[src/rtl/ft245_channel_mux.sv]
// ----------------------------------------------------------------------------
// ft245_channel_mux
//
// Shares one FT245 FIFO bridge between two on-chip packet channels.
//
// TX path: two packet sources compete for the bridge write port. The winner's
// packet goes out as a one-byte header followed by its payload. The header is
// {channel, length-1}.
//
// RX path: each byte popped from the bridge in header phase is decoded as a
// header. The payload bytes that follow are steered to the addressed
// receive channel.
//
// The TX and RX state machines run independently of each other.
//
// Ports
//   clk_50mhz            system clock, rising edge
//   rst_n                asynchronous active-low reset
//   wr_en/wr_data        bridge write strobe and byte
//   wr_full              bridge TX buffer full
//   rd_en                bridge pop strobe
//   rd_data              bridge RX head byte (first-word-fall-through)
//   rd_empty             bridge RX buffer empty
//   txN_req/len          packet request and payload length-1, N = 0,1
//   txN_data/valid/ready payload byte handshake
//   txN_done             pulse with acceptance of the last payload byte
//   rxN_data/valid/ready received payload handshake
//   rxN_last             current byte ends its packet
//   tx_busy / rx_busy    TX not idle / RX inside a payload
//
// Parameter
//   FIXED_PRIORITY       0 = round-robin, 1 = channel 0 wins ties
// ----------------------------------------------------------------------------

// Run-time safety properties for the bridge handshakes and channel exclusivity.
module ft245_channel_mux_checker (
    input logic clk_50mhz,
    input logic rst_n,
    input logic wr_en,
    input logic wr_full,
    input logic rd_en,
    input logic rd_empty,
    input logic tx0_done,
    input logic tx1_done,
    input logic rx0_valid,
    input logic rx1_valid
);

    // Never write into a full bridge buffer.
    a_no_write_when_full : assert property (@(posedge clk_50mhz) disable iff (!rst_n)
        wr_en |-> !wr_full);

    // Never pop an empty bridge buffer.
    a_no_pop_when_empty : assert property (@(posedge clk_50mhz) disable iff (!rst_n)
        rd_en |-> !rd_empty);

    // Only the granted channel can finish a packet.
    a_done_exclusive : assert property (@(posedge clk_50mhz) disable iff (!rst_n)
        !(tx0_done && tx1_done));

    // A done pulse always rides on a byte that is handed to the bridge.
    a_done_with_write : assert property (@(posedge clk_50mhz) disable iff (!rst_n)
        (tx0_done || tx1_done) |-> wr_en);

    // Only the addressed receive channel sees valid data.
    a_rx_valid_exclusive : assert property (@(posedge clk_50mhz) disable iff (!rst_n)
        !(rx0_valid && rx1_valid));

endmodule

module ft245_channel_mux #(
    parameter int FIXED_PRIORITY = 0
) (
    input  logic       clk_50mhz,
    input  logic       rst_n,
    // bridge write port
    output logic       wr_en,
    output logic [7:0] wr_data,
    input  logic       wr_full,
    // bridge read port
    output logic       rd_en,
    input  logic [7:0] rd_data,
    input  logic       rd_empty,
    // transmit channel 0
    input  logic       tx0_req,
    input  logic [6:0] tx0_len,
    input  logic [7:0] tx0_data,
    input  logic       tx0_valid,
    output logic       tx0_ready,
    output logic       tx0_done,
    // transmit channel 1
    input  logic       tx1_req,
    input  logic [6:0] tx1_len,
    input  logic [7:0] tx1_data,
    input  logic       tx1_valid,
    output logic       tx1_ready,
    output logic       tx1_done,
    // receive channel 0
    output logic [7:0] rx0_data,
    output logic       rx0_valid,
    input  logic       rx0_ready,
    output logic       rx0_last,
    // receive channel 1
    output logic [7:0] rx1_data,
    output logic       rx1_valid,
    input  logic       rx1_ready,
    output logic       rx1_last,
    // status
    output logic       tx_busy,
    output logic       rx_busy
);

    typedef enum logic [1:0] {
        T_IDLE = 2'd0,
        T_HDR  = 2'd1,
        T_PAY  = 2'd2
    } tx_state_t;

    typedef enum logic {
        R_HDR = 1'b0,
        R_PAY = 1'b1
    } rx_state_t;

    // ------------------------------------------------------------------
    // TX state
    // ------------------------------------------------------------------
    tx_state_t  tx_state_r;
    tx_state_t  tx_state_nxt_s;
    logic       grant_r;
    logic       grant_nxt_s;
    logic       last_grant_r;
    logic       last_grant_nxt_s;
    logic [6:0] cnt_r;
    logic [6:0] cnt_nxt_s;

    logic       arb_grant_s;
    logic       sel_valid_s;
    logic [7:0] sel_data_s;
    logic       hdr_accept_s;
    logic       pay_accept_s;
    logic       pay_last_accept_s;

    // ------------------------------------------------------------------
    // RX state
    // ------------------------------------------------------------------
    rx_state_t  rx_state_r;
    rx_state_t  rx_state_nxt_s;
    logic       ch_r;
    logic       ch_nxt_s;
    logic [6:0] rcnt_r;
    logic [6:0] rcnt_nxt_s;
    logic       sel_rx_ready_s;
    logic       rcnt_zero_s;

    // Granted source's payload signals, used only in T_PAY.
    assign sel_valid_s       = grant_r ? tx1_valid : tx0_valid;
    assign sel_data_s        = grant_r ? tx1_data  : tx0_data;
    assign hdr_accept_s      = (tx_state_r == T_HDR) && !wr_full;
    assign pay_accept_s      = (tx_state_r == T_PAY) && sel_valid_s && !wr_full;
    assign pay_last_accept_s = pay_accept_s && (cnt_r == 7'd0);
    assign tx_busy           = (tx_state_r != T_IDLE);

    // Arbitration: the tie-break uses the pointer of the previous grant.
    always_comb begin
        arb_grant_s = 1'b0;
        if (tx0_req && tx1_req) begin
            if (FIXED_PRIORITY != 0) begin
                arb_grant_s = 1'b0;
            end else begin
                arb_grant_s = ~last_grant_r;
            end
        end else if (tx1_req) begin
            arb_grant_s = 1'b1;
        end else begin
            arb_grant_s = 1'b0;
        end
    end

    // TX next-state logic: grant, header, then payload countdown.
    always_comb begin
        tx_state_nxt_s   = tx_state_r;
        grant_nxt_s      = grant_r;
        last_grant_nxt_s = last_grant_r;
        cnt_nxt_s        = cnt_r;
        case (tx_state_r)
            T_IDLE: begin
                if (tx0_req || tx1_req) begin
                    grant_nxt_s      = arb_grant_s;
                    last_grant_nxt_s = arb_grant_s;
                    cnt_nxt_s        = arb_grant_s ? tx1_len : tx0_len;
                    tx_state_nxt_s   = T_HDR;
                end else begin
                    tx_state_nxt_s   = T_IDLE;
                end
            end
            T_HDR: begin
                if (hdr_accept_s) begin
                    tx_state_nxt_s = T_PAY;
                end else begin
                    tx_state_nxt_s = T_HDR;
                end
            end
            T_PAY: begin
                if (pay_accept_s) begin
                    if (cnt_r == 7'd0) begin
                        tx_state_nxt_s = T_IDLE;
                    end else begin
                        cnt_nxt_s = cnt_r - 7'd1;
                    end
                end else begin
                    tx_state_nxt_s = T_PAY;
                end
            end
            default: begin
                tx_state_nxt_s = T_IDLE;
            end
        endcase
    end

    // Bridge write port and source handshakes, decoded from TX state.
    always_comb begin
        wr_en     = 1'b0;
        wr_data   = 8'h00;
        tx0_ready = 1'b0;
        tx1_ready = 1'b0;
        tx0_done  = 1'b0;
        tx1_done  = 1'b0;
        case (tx_state_r)
            T_HDR: begin
                wr_en   = ~wr_full;
                wr_data = {grant_r, cnt_r};
            end
            T_PAY: begin
                wr_en   = sel_valid_s & ~wr_full;
                wr_data = sel_data_s;
                if (grant_r) begin
                    tx1_ready = ~wr_full;
                    tx1_done  = pay_last_accept_s;
                end else begin
                    tx0_ready = ~wr_full;
                    tx0_done  = pay_last_accept_s;
                end
            end
            default: begin
                wr_en = 1'b0;
            end
        endcase
    end

    // TX registers; last_grant resets to 1 so channel 0 takes the first tie.
    always_ff @(posedge clk_50mhz or negedge rst_n) begin
        if (!rst_n) begin
            tx_state_r   <= T_IDLE;
            grant_r      <= 1'b0;
            last_grant_r <= 1'b1;
            cnt_r        <= 7'd0;
        end else begin
            tx_state_r   <= tx_state_nxt_s;
            grant_r      <= grant_nxt_s;
            last_grant_r <= last_grant_nxt_s;
            cnt_r        <= cnt_nxt_s;
        end
    end

    // ------------------------------------------------------------------
    // RX path
    // ------------------------------------------------------------------
    assign sel_rx_ready_s = ch_r ? rx1_ready : rx0_ready;
    assign rcnt_zero_s    = (rcnt_r == 7'd0);
    assign rx0_data       = rd_data;
    assign rx1_data       = rd_data;
    assign rx_busy        = (rx_state_r == R_PAY);

    // Pop strobe and receive-side qualifiers. rd_en is also held low during
    // reset because in header phase it would otherwise follow rd_empty.
    always_comb begin
        rd_en     = 1'b0;
        rx0_valid = 1'b0;
        rx1_valid = 1'b0;
        rx0_last  = 1'b0;
        rx1_last  = 1'b0;
        case (rx_state_r)
            R_HDR: begin
                rd_en = ~rd_empty & rst_n;
            end
            R_PAY: begin
                rd_en = ~rd_empty & sel_rx_ready_s & rst_n;
                if (ch_r) begin
                    rx1_valid = ~rd_empty;
                    rx1_last  = rcnt_zero_s;
                end else begin
                    rx0_valid = ~rd_empty;
                    rx0_last  = rcnt_zero_s;
                end
            end
            default: begin
                rd_en = 1'b0;
            end
        endcase
    end

    // RX next-state logic: decode a header, then count payload pops.
    always_comb begin
        rx_state_nxt_s = rx_state_r;
        ch_nxt_s       = ch_r;
        rcnt_nxt_s     = rcnt_r;
        case (rx_state_r)
            R_HDR: begin
                if (rd_en) begin
                    ch_nxt_s       = rd_data[7];
                    rcnt_nxt_s     = rd_data[6:0];
                    rx_state_nxt_s = R_PAY;
                end else begin
                    rx_state_nxt_s = R_HDR;
                end
            end
            R_PAY: begin
                if (rd_en) begin
                    if (rcnt_zero_s) begin
                        rx_state_nxt_s = R_HDR;
                    end else begin
                        rcnt_nxt_s = rcnt_r - 7'd1;
                    end
                end else begin
                    rx_state_nxt_s = R_PAY;
                end
            end
            default: begin
                rx_state_nxt_s = R_HDR;
            end
        endcase
    end

    // RX registers.
    always_ff @(posedge clk_50mhz or negedge rst_n) begin
        if (!rst_n) begin
            rx_state_r <= R_HDR;
            ch_r       <= 1'b0;
            rcnt_r     <= 7'd0;
        end else begin
            rx_state_r <= rx_state_nxt_s;
            ch_r       <= ch_nxt_s;
            rcnt_r     <= rcnt_nxt_s;
        end
    end

    ft245_channel_mux_checker u_checker (
        .clk_50mhz (clk_50mhz),
        .rst_n     (rst_n),
        .wr_en     (wr_en),
        .wr_full   (wr_full),
        .rd_en     (rd_en),
        .rd_empty  (rd_empty),
        .tx0_done  (tx0_done),
        .tx1_done  (tx1_done),
        .rx0_valid (rx0_valid),
        .rx1_valid (rx1_valid)
    );

endmodule
[config.mk]
export PLATFORM = asap7
export DESIGN_NAME = ft245_channel_mux
export DESIGN_NICKNAME = d
export VERILOG_FILES = /design/src/rtl/ft245_channel_mux.sv
export SDC_FILE = /design/constraint.sdc
export NUM_CORES = 1
export LEC_CHECK = 0
export ABC_AREA = 1
export BUFFER_PORTS_ARGS = -buffer_cell BUFx2_ASAP7_75t_R
export CELL_PAD_IN_SITES_DETAIL_PLACEMENT = 1
export CELL_PAD_IN_SITES_GLOBAL_PLACEMENT = 1
export CORE_MARGIN = 1
export CORE_UTILIZATION = 34
export CORNER = WC
export CTS_CLUSTER_SIZE = 40
export DETAILED_ROUTE_END_ITERATION = 10
export GPL_TIMING_DRIVEN = 1
export PLACE_DENSITY = 0.79
export SYNTH_ARGS = -nofsm -noshare
export SYNTH_HDL_FRONTEND = slang
export SYNTH_HIERARCHICAL = 1
export SYNTH_MINIMUM_KEEP_SIZE = 0
export SYNTH_SLANG_ARGS = --single-unit
[constraint.sdc]
# times in ps, capacitances in fF
create_clock -name clk_50mhz -period 410 [get_ports clk_50mhz]
set_clock_uncertainty 15 [all_clocks]
set_input_delay 82 -clock clk_50mhz [delete_from_list [all_inputs] [get_ports clk_50mhz]]
set_output_delay 82 -clock clk_50mhz [all_outputs]
set_load 10 [all_outputs]
; ---- Word-level counts from Yosys, hierarchy flattened
; Index checks and enable logic that the tools add are counted.
[op_classes]
add_sub_neg = 2
eq_ne = 9
n_mux = 42
n_bitwise = 8
n_reduce_logical = 16
[ops]
columns = operator, count
row1 = 2-to-1 mux 7 bit, 7
row2 = one-hot mux 7 bit (2 select lines), 2
row3 = 2-to-1 mux 1 bit, 24
row4 = one-hot mux 8 bit (2 select lines), 1
row5 = zero test 7 bit, 2
row6 = "subtractor 7 x 1 -> 7 bit, second input constant", 2
row7 = "!= test 2 bit, second input constant", 6
row8 = 2-to-1 mux 8 bit, 1
row9 = 2-to-1 mux 2 bit, 3
row10 = one-hot mux 1 bit (2 select lines), 3
row11 = one-hot mux 2 bit (3 select lines), 1
row12 = logical AND 1 bit, 5
row13 = AND 1 bit, 4
row14 = NOT 1 bit, 4
row15 = AND reduction 2 bit, 2
row16 = AND reduction 4 bit, 1
row17 = nonzero test 2 bit, 2
row18 = "!= test 3 x 2 -> 1 bit, second input constant", 1
row19 = AND reduction 3 bit, 1
row20 = "== test 2 x 1 -> 1 bit, second input constant", 1
row21 = "== test 2 bit, second input constant", 1
row22 = zero test 2 bit, 1
row23 = zero test 1 bit, 1
row24 = logical OR 1 bit, 1
[totals]
ff_bits = 20
inputBits = 48
wordCells = 84

; ---- Logic depth before layout (Yosys ltp)
; Gate-level depths: netlist of run 1.
[logic_depth]
word_depth = 6
depth_mapped = 8
depth_no_buf = 7

; ---- Worst setup path before layout of run 1
; OpenSTA, ideal clock, no wires.
[synth_path]
path_type = register to output
from = register tx_state_r[0]
to = output port tx0_ready
arrival_ps = 389.8
required_time_ps = 313.0
path_slack_ps = -76.8
stages_incl_launch_ff = 6
n_path_buf = 2
cell_sequence = DFFASRHQNx1 INVx1 NOR2x1 BUFx2 BUFx2 AND3x1
[synth_between]
elab_chain_len = 2
[synth_lines]
columns = element, line
row1 = "start, declared", 127  ; tx_state_t tx_state_r;
row2 = "start signal, assigned", 258  ; tx_state_r <= tx_state_nxt_s;
row3 = == test 2 bit, 228  ; case (tx_state_r)
row4 = 2-to-1 mux 1 bit, 228
row5 = "end, declared", 89  ; output logic tx0_ready,
; No other way between the ends.

; ---- Worst setup path after layout of run 1
[layout_path]
from = register grant_r
to = output port tx1_done
[layout_between]
elab_chain_len = 6
[layout_lines]
columns = element, line
row1 = "start, declared", 129  ; logic grant_r;
row2 = "start signal, assigned", 259  ; grant_r <= grant_nxt_s;
row3 = 2-to-1 mux 1 bit, 156  ; assign sel_valid_s = grant_r ? tx1_valid : tx0_valid;
row4 = logical AND 1 bit (2 in a row), 159  ; assign pay_accept_s = (tx_state_r == T_PAY) && sel_valid_s && !wr_full;
row5 = logical AND 1 bit, 160  ; assign pay_last_accept_s = pay_accept_s && (cnt_r == 7'd0);
row6 = 2-to-1 mux 1 bit *, 236  ; if (grant_r) begin
row7 = 2-to-1 mux 1 bit *, 228
row8 = "end, declared", 97  ; output logic tx1_done,
; Every way passes the cells marked *; elsewhere a longest branch is shown, timed or not.

==> flow_summary.yaml, run 1 <==
cells_and_area:
  syn2layout_area_growth_pct: 59.2
  multi_input_comb_area_sq_um: 18.2
  n_fill_cell: 599
  seqCellArea_sq_um: 7.58
  n_antenna_cell: 0
  layout.cell_area.non_filler_sq_um: 43.5
  final_nets: 431
  drive_above_1_share: 0.573
synthesis:
  synthesis.area_per_instance_sq_um: 0.115
  yosysWarnings: 32
  seq_area_frac_synth: 0.278
  syn_inst: 238
  count_of_different_cell_masters_after_synthesis: 23
  ys_seq_elements: 20
  mappedNetlistArea_sq_um: 27.3
timing:
  timing_worst_slew_pin_value_ps: 153
  hold_viol: 0
  max_freq_mhz: 2020
  fin_hold_ws_ps: 13.2
  final_min_period_over_clock_period: 1.21
  fin_tns_setup_ps: -1324
  final-setup-viol-count: 25
  timing.final.max_slew_violations: 0
  period_minus_slack_ps: 495
  rsz_0062_raised_after_global_routing: "true"
  final_critical_path_setup_slack_ps: -84.5
  max-slew-margin-rel: 0.521
status:
  violated_checks: "negative setup slack"
  run_status: "complete, but fails checks"
floorplan:
  die_area_sq_um: 120
  fp-row-count: 32
  start_util: 0.355
  ioPinCount: 84
  core_area_sq_um: 77.0
  floorplan.die.width_microns: 11.0
  die_y_microns: 11.0
grt:
  via_count_of_the_first_global_routing_pass: 2700
  grt_pass1_wl_microns: 1270
  grt_use_total: 0.0816
  grt_max_degree: 21
  residual_overflow_from_global_routing: 0
clock_tree:
  clockBufferDepth: 2
  tritoncts.num_buffers: 3
  htree_num_levels: 1
  clock_sink_count: 20
  cts_root_buf: "BUFx2"
  clk_pin_slew_ps: 65
  clock_tree_from_tritoncts: "built"
  worstSkewPairLatency_ps: 74
critical_path:
  most_used_cell_cp: "NOR2x1"
  worstRegToRegCells: 10
  worst_ep_arrival_time_ps: 398
  worst_r2r_startpoint: "grant_r$_DFFE_PN0P_"
  crit_path_max_incr_delay_ps: 127
  crit_path_max_fanout: 5
  critPathCaptureType: "output pin"
  worstPathRequired_ps: 313
  timing.rr.end: "cnt_r[6]$_DFFE_PN0P_"
  crit_chain: "BUFx3 -> NOR2x1 -> OAI21x1 -> NOR2x1 -> AND3x2 -> BUFx6f"
  timing.critical_path.slowest_stage_cell: "DFFASRHQNx1"
  reg2reg_slack_ps: -35
  path_class: "reg -> out"
  critical_path.startpoint_type: "flip-flop"
routing:
  via_count: 2647
  firstDrtPassIters: 2
  avgViaCountPerCell: 5.93
  first_iter_violations: 21
  m4_length_microns: 63
  postRouteAntennaNets: 0
  drcViolationCount: 0
  m3WireLength_microns: 419
  routed_wire_length_per_instance_microns: 1.84
  wirelength_m2_microns: 295
  finalWirelength_microns: 821
min_path:
  hold-path-endpoint: "rcnt_r[6]$_DFFE_PN0P_"
  worst_hold_path.num_cells: 3
  hp-start: "rd_data[6]"
  min_path_type: "in -> reg"
pwr:
  totalPowerFinal_uw: 582
  power.ir.vdd_worst_v: 0.00312
  netSwitchingPower_uw: 284
  pwr-share-seq: 0.167
  pwr_density_cell_nw_per_um2: 13400
  p_leak_uw: 0.557
  swShare: 0.489
  combinational_share_of_power: 0.794
  power.clock.fraction: 0.040
  p_int_uw: 297
run:
  maxCapViolations: 0
placed_design:
  placement.cell_area_sq_um: 37.9
  buffer_ports.inserted: 83
  routability_congestion: 0.549
  final_hpwl_from_detailed_placement_microns: 580
  detailedPlace.worstSlack_ps: -1.38
[worst max path at each step]
stage | slack (ps) | to | depth (start not counted) | start
global placement | 3 | wr_data[4] | 5 | grant_r$_DFFE_PN0P_
finish | -85 | tx1_done | 6 | grant_r$_DFFE_PN0P_
detailed placement | -1 | wr_data[5] | 5 | grant_r$_DFFE_PN0P_
CTS | -77 | tx1_done | 6 | grant_r$_DFFE_PN0P_
global route | -98 | tx1_done | 6 | grant_r$_DFFE_PN0P_
floorplan | -44 | rcnt_r[3]$_DFFE_PN0P_ | 6 | ch_r$_DFFE_PN0P_
[area by class of cell]
type | count | area share
tie cells | 20 | 0.0201
clock inverters | 1 | 0.00168
flip-flops and latches | 20 | 0.174
well taps | 64 | 0.0429
inverters | 28 | 0.0305
multi-input cells | 164 | 0.418
repair buffers | 146 | 0.307
clock buffers | 3 | 0.00503
[per-stage QoR]
step,instances,utilization
CTS,439,0.544
global route,446,0.565
global placement,415,0.492
finish,446,0.565
detailed placement,415,0.492
floorplan,257,-
[worst max-delay path: cells and delay by family (launching register included)]
| family | cells | cell delay (ps) |
|---|---|---|
| DFF | 1 | 127 |
| and+or+nand+nor | 3 | 100 |
| buffers and inverters | 2 | 78 |
| AOI/OAI and AO/OA | 1 | 19 |
[repair_timing]
item | CTS | global route
cloned | 1 | 2
resized for setup | 78 | 27
setup buffers | 20 | 6
setup endpoints to repair | 20 | 33
pin swaps | 27 | 16
hold buffers | 0 | 0
[layout by cell type, fill, tap and decap left out, types with 12 or more instances in the layout]
cell	count
AO21x1	19
AOI21x1	12
BUFx2	103
BUFx3	16
BUFx6f	25
DFFASRHQNx1	20
INVx1	23
NAND2x1	26
NOR2x1	15
OA21x2	12
OAI21x1	26
TIEHIx1	20
[flip-flops by register name, summed over array words and instances, names as in the netlist]
register	cells
cnt_r	7
rcnt_r	7
tx_state_r	2
ch_r	1
grant_r	1
last_grant_r	1
rx_busy	1
[cell families after synthesis]
logic type	count (synthesis)	synth area share
other	1	0.00160
and+or+nand+nor	81	0.263
AOI/OAI and AO/OA	78	0.310
DFF	20	0.278
buffers and inverters	53	0.119
xor gates and xnor gates	5	0.0294
[Yosys cell counts]
cell          n  area share
AOI22x1       1      0.0053
NAND2x2       1      0.0053
AO21x1       20       0.064
OR3x1         1      0.0032
BUFx6f        2       0.011
AOI21x1      12       0.051
AND2x2       18       0.058
NAND2x1      35        0.11
INVx3         1      0.0027
OAI21x1      26        0.11
INVx1        26       0.042
OR2x2         1      0.0032
INVx2         1      0.0021
XOR2x2        4       0.023
OA21x2       12       0.045
AND3x1        7       0.022
AO22x1        7       0.034
NOR2x1       17       0.054
OR2x4         1      0.0043
DFFASRHQNx1  20        0.28
XNOR2x2       1      0.0059
TIEHIx1       1      0.0016
BUFx2        23       0.061
[power groups by stage]
stage / sequential [uW] / clock [uW] / combinational, uW
final: 97.1 / 23.0 / 461
after global routing: 98.7 / 24.3 / 479
after CTS: 96.1 / 22.3 / 436
after detailed placement: 97.4 / 0 / 378
after global placement: 96.8 / 0 / 374
after floorplan: 103 / 0 / 300
[layer usage]
metal / share of wire / GRT usage / vias to the layer above
M5: 0.052 / 0.0273 / 0
M7: 0 / 0 / -
M1: - / - / 1021
M2: 0.36 / 0.170 / 1419
M3: 0.51 / 0.175 / 152
M4: 0.077 / 0.0223 / 55
M6: 0 / 0 / 0
Note: power is estimated with default switching activity, not from simulation.
==> run 2, diff against run 1 <==
- CORE_UTILIZATION: 34 -> 37
- PLACE_DENSITY: 0.79 -> 0.82
- SETUP_SLACK_MARGIN: not set -> 40.0
- clock period: 410 -> 460 ps (I/O delays scaled with it)
==> flow_summary.yaml, run 2 (synthesis results as in run 1) <==
timing:
  final_min_period_over_clock_period: 1.11
  max-slew-margin-rel: 0.548
  fin_tns_setup_ps: -594
  period_minus_slack_ps: 509
  timing.final.max_slew_violations: 0
  timing_worst_slew_pin_value_ps: 144
  hold_viol: 0
  final-setup-viol-count: 15
  final_critical_path_setup_slack_ps: -48.6
  rsz_0062_raised_after_global_routing: "true"
  max_freq_mhz: 1970
critical_path:
  critPathLaunch: "grant_r$_DFFE_PN0P_"
  worst_r2r_startpoint: "ch_r$_DFFE_PN0P_"
  critPathCaptureType: "output pin"
  crit_path_max_fanout: 8
  reg2reg_slack_ps: 36
  worstPathRequired_ps: 353
  worstRegToRegCells: 8
  path_class: "reg -> out"
  critical_path.startpoint_type: "flip-flop"
  worst_ep_arrival_time_ps: 402
  timing.rr.end: "rcnt_r[2]$_DFFE_PN0P_"
routing:
  first_iter_violations: 23
  finalWirelength_microns: 842
  m3WireLength_microns: 421
  routed_wire_length_per_instance_microns: 1.94
  firstDrtPassIters: 3
  postRouteAntennaNets: 0
  drcViolationCount: 0
  m4_length_microns: 71
  avgViaCountPerCell: 6.00
  wirelength_m2_microns: 281
  via_count: 2605
grt:
  grt_pass1_wl_microns: 1250
  via_count_of_the_first_global_routing_pass: 2717
  grt_use_total: 0.0885
  residual_overflow_from_global_routing: 0
  grt_max_degree: 21
cells_and_area:
  reg_top3: "cnt_r: 7 flops, rcnt_r: 7 flops, tx_state_r: 2 flops"
  syn2layout_area_growth_pct: 54.1
  drive_above_1_share: 0.567
  mostFrequentLayoutCell: "BUFx2"
  most-common-layout-cells: "99 x BUFx2, 26 x OAI21x1, 24 x NAND2x1"
  seqCellArea_sq_um: 7.58
  multi_input_comb_area_sq_um: 17.8
  n_antenna_cell: 0
  final_nets: 421
  instances_no_fill: 434
  n_fill_cell: 564
min_path:
  worst_hold_path.num_cells: 3
  hp-start: "rd_data[6]"
  min_path_type: "in -> reg"
  hold-path-endpoint: "rcnt_r[6]$_DFFE_PN0P_"
pwr:
  swShare: 0.498
  pwr_density_cell_nw_per_um2: 12000
  p_int_uw: 252
  pwr-share-seq: 0.172
  p_leak_uw: 0.535
  netSwitchingPower_uw: 250
  combinational_share_of_power: 0.788
  power.ir.vdd_worst_v: 0.00283
  power.clock.fraction: 0.040
status:
  violated_checks: "negative setup slack"
  run_status: "complete, but fails checks"
clock_tree:
  worstSkewPairLatency_ps: 74
  cts_root_buf: "BUFx2"
  clock_sink_count: 20
  clk_pin_slew_ps: 64
  clock_tree_from_tritoncts: "built"
  clockBufferDepth: 2
  tritoncts.num_buffers: 3
  htree_num_levels: 1
  cts_hold_repair.buffers: 0
floorplan:
  ioPinCount: 84
  die_y_microns: 10.6
  start_util: 0.382
  fp-row-count: 31
  floorplan.die.width_microns: 10.6
  die_area_sq_um: 112
  core_area_sq_um: 71.4
placed_design:
  final_hpwl_from_detailed_placement_microns: 584
  detailedPlace.worstSlack_ps: 19.5
  routability_congestion: 0.534
  placedCellCount: 400
  buffer_ports.inserted: 83
run:
  maxCapViolations: 0
run 2: changes by cell type in the layout (fill, tap and decap cells not counted), moves of 2 or more:
cell,delta
AND2x2,+7
AND2x4,-7
BUFx2,-4
BUFx4f,-2
BUFx6f,-5
INVx2,+2
NAND2x1,-2
NAND2x2,+2
run 2: power by group through the flow:
stage / Combinational [uW] / Sequential (uW) / Clock, uW
floorplan: 269 / 91.8 / 0
global placement: 322 / 88.2 / 0
detailed placement: 326 / 88.9 / 0
CTS: 372 / 86.2 / 20.6
global route: 411 / 87.9 / 21.9
finish: 396 / 86.5 / 20.3
run 2: worst max-delay path by stage:
stage	to	slack, ps	depth (start not counted)
floorplan	rcnt_r[3]$_DFFE_PN0P_	3	6
global placement	wr_data[6]	27	5
detailed placement	rcnt_r[5]$_DFFE_PN0P_	20	6
CTS	wr_data[6]	-51	5
global route	wr_data[2]	-63	5
finish	wr_data[2]	-49	5
run 2: per-layer routing:
metal,track usage,share of wire
M7,0,0
M6,0,0
M5,0.0472,0.082
M4,0.0287,0.084
M3,0.190,0.50
M2,0.164,0.33
run 2: repair_timing:
action                     in CTS  in global routing
setup endpoints to repair      28                 27
gates cloned                    1                  1
setup buffers                  19                  9
gates resized for setup        66                 19
pin swaps                      14                 10
run 2: layout make-up:
| type | instances | share of cell area |
|---|---|---|
| flip-flops and latches | 20 | 0.180 |
| clock inverters | 1 | 0.00173 |
| tie cells | 20 | 0.0208 |
| inverters | 28 | 0.0315 |
| multi-input cells | 164 | 0.424 |
| well taps | 62 | 0.0430 |
| repair buffers | 136 | 0.294 |
| clock buffers | 3 | 0.00520 |
run 2: stage by stage:
step                      instance area, sq um   util  hold slack (ps)  total power [uW]
after detailed placement                  36.9  0.517             68.4               415
after floorplan                           29.5      -             34.2               360
after global placement                    36.9  0.517             67.5               410
final                                     42.1  0.589             23.9               503
after CTS                                 40.6  0.568             23.4               479
after global routing                      42.1  0.589             19.2               520
run 2: worst max-delay path: stages, from the launching register on:
cell and delay, ps:
DFFASRHQNx1 129, BUFx3 52, AND2x2 33, AO21x1 33, AO22x2 41, BUFx6f 35
==> run 3, diff against run 2 <==
- GPL_TIMING_DRIVEN: 1 -> 0
- PLACE_DENSITY: 0.82 -> 0.87
==> flow_summary.yaml, run 3 (synthesis results as in run 1) <==
critical_path:
  timing.rr.end: "cnt_r[0]$_DFFE_PN0P_"
  worstPathRequired_ps: 353
  critPathCaptureType: "output pin"
  timing.critical_path.slowest_stage_cell: "DFFASRHQNx1"
  worst_r2r_startpoint: "grant_r$_DFFE_PN0P_"
  reg2reg_slack_ps: -7
  crit_path_max_fanout: 4
  critical_path.startpoint_type: "flip-flop"
  most_used_cell_cp: "NOR2x1"
  worstRegToRegCells: 10
  crit_chain: "BUFx3 -> NOR2x1 -> OAI21x1 -> NOR2x1 -> AND3x2 -> BUFx6f"
  critPathLaunch: "grant_r$_DFFE_PN0P_"
  worst_ep_arrival_time_ps: 402
  setup.worst_path.end: "tx1_done"
  crit_path_max_incr_delay_ps: 130
  path_class: "reg -> out"
pwr:
  power.ir.vdd_worst_v: 0.00302
  pwr_density_cell_nw_per_um2: 12200
  totalPowerFinal_uw: 559
  p_leak_uw: 0.600
timing:
  rsz_0062_raised_after_global_routing: "true"
  fin_tns_setup_ps: -507
  final_min_period_over_clock_period: 1.11
  timing.final.max_slew_violations: 0
  max-slew-margin-rel: 0.507
  final_critical_path_setup_slack_ps: -49.1
  max_freq_mhz: 1960
  hold_viol: 0
  final-setup-viol-count: 22
  timing_worst_slew_pin_value_ps: 158
  period_minus_slack_ps: 509
clock_tree:
  htree_num_levels: 1
  clk_pin_slew_ps: 61
  clock_sink_count: 20
  cts_hold_repair.buffers: 0
  tritoncts.num_buffers: 3
  clockBufferDepth: 2
  cts_root_buf: "BUFx2"
  worstSkewPairLatency_ps: 71
  clock_tree_from_tritoncts: "built"
grt:
  via_count_of_the_first_global_routing_pass: 2753
  groute.layer.m2.usage: 0.184
  grt_pass1_wl_microns: 1330
  gr-max-usage-layer: "M3"
  grt_use_total: 0.0926
  grtUsagem3: 0.208
  residual_overflow_from_global_routing: 0
  gr-usage-m4: 0.0239
  grt_max_degree: 22
floorplan:
  ioPinCount: 84
  die_y_microns: 10.6
  start_util: 0.382
  die_area_sq_um: 112
  fp-row-count: 31
  floorplan.die.width_microns: 10.6
  core_area_sq_um: 71.4
placed_design:
  placedCellCount: 402
  final_hpwl_from_detailed_placement_microns: 576
  routability_congestion: 0.544
  placement.cell_area_sq_um: 37.3
  buffer_ports.inserted: 83
cells_and_area:
  final_nets: 454
  layout.cell_area.non_filler_sq_um: 45.8
  multi_input_comb_area_sq_um: 18.1
  n_fill_cell: 582
  drive_above_1_share: 0.607
  mostFrequentLayoutCell: "BUFx2"
  n_antenna_cell: 0
  seqCellArea_sq_um: 7.58
  instances_no_fill: 467
  reg_top3: "cnt_r: 7 flops, rcnt_r: 7 flops, tx_state_r: 2 flops"
  most-common-layout-cells: "129 x BUFx2, 28 x BUFx6f, 26 x NAND2x1, 26 x OAI21x1"
  syn2layout_area_growth_pct: 67.8
routing:
  routed_wire_length_per_instance_microns: 2.16
  avgViaCountPerCell: 5.97
  postRouteAntennaNets: 0
  finalWirelength_microns: 1010
  via_count: 2786
  first_iter_violations: 25
  drcViolationCount: 0
  firstDrtPassIters: 4
min_path:
  min_path_type: "in -> async"
status:
  run_status: "complete, but fails checks"
  violated_checks: "negative setup slack"
run:
  maxCapViolations: 0
-- run 3: worst min path at each step --
| stage | to | depth (start not counted) |
|---|---|---|
| 2_1_floorplan | last_grant_r$_DFFE_PN1P_ | 0 |
| 3_3_place_gp | rcnt_r[5]$_DFFE_PN0P_ | 1 |
| 3_5_place_dp | rcnt_r[5]$_DFFE_PN0P_ | 1 |
| 4_1_cts | cnt_r[5]$_DFFE_PN0P_ | 1 |
| 5_1_grt | cnt_r[5]$_DFFE_PN0P_ | 1 |
| 6_report | cnt_r[5]$_DFFE_PN0P_ | 1 |
-- run 3: through the flow --
stage,hold WS [ps],util,setup slack (ps)
2_1_floorplan,34.2,-,2.99
3_3_place_gp,69.6,0.522,-17.8
3_5_place_dp,69.5,0.522,-20.0
4_1_cts,17.2,0.605,-41.6
5_1_grt,16.3,0.641,-60.2
6_report,19.6,0.641,-49.1
-- run 3: timing repair --
item,in CTS,in global routing
pin swaps,11,9
gates cloned,1,2
gates resized for setup,79,31
setup buffers,41,17
endpoints found under the hold margin,0,0
endpoints found under the setup margin,33,30
-- run 3: layout make-up --
cell class	instances	share of cell area
multi-input combinational	165	0.396
timing repair buffer	143	0.285
sequential	20	0.165
buffer	25	0.0551
tap	62	0.0395
inverter	28	0.0309
tie	20	0.0191
clock buffer	4	0.00859
-- run 3: routing by layer --
layer | routed length (microns) | part of all wire
M5 | 45 | 0.045
M2 | 337 | 0.33
M7 | 0 | 0
M6 | 0 | 0
M4 | 81 | 0.080
M3 | 543 | 0.54
-- run 3: critical path: cells and delay by family, from the launching register on --
family                 cells  cell delay [ps]
AND/OR/NAND/NOR            3               99
AO/OA/AOI/OAI              1               18
flip-flops                 1              130
buffers and inverters      2               83
-- run 3: report_power, final --
group	internal (uW)	switching [uW]	leakage, uW
clock	11.0	13.3	0.00613
sequential	69.9	17.5	0.0483
combinational	208	239	0.546
total	289	270	0.600
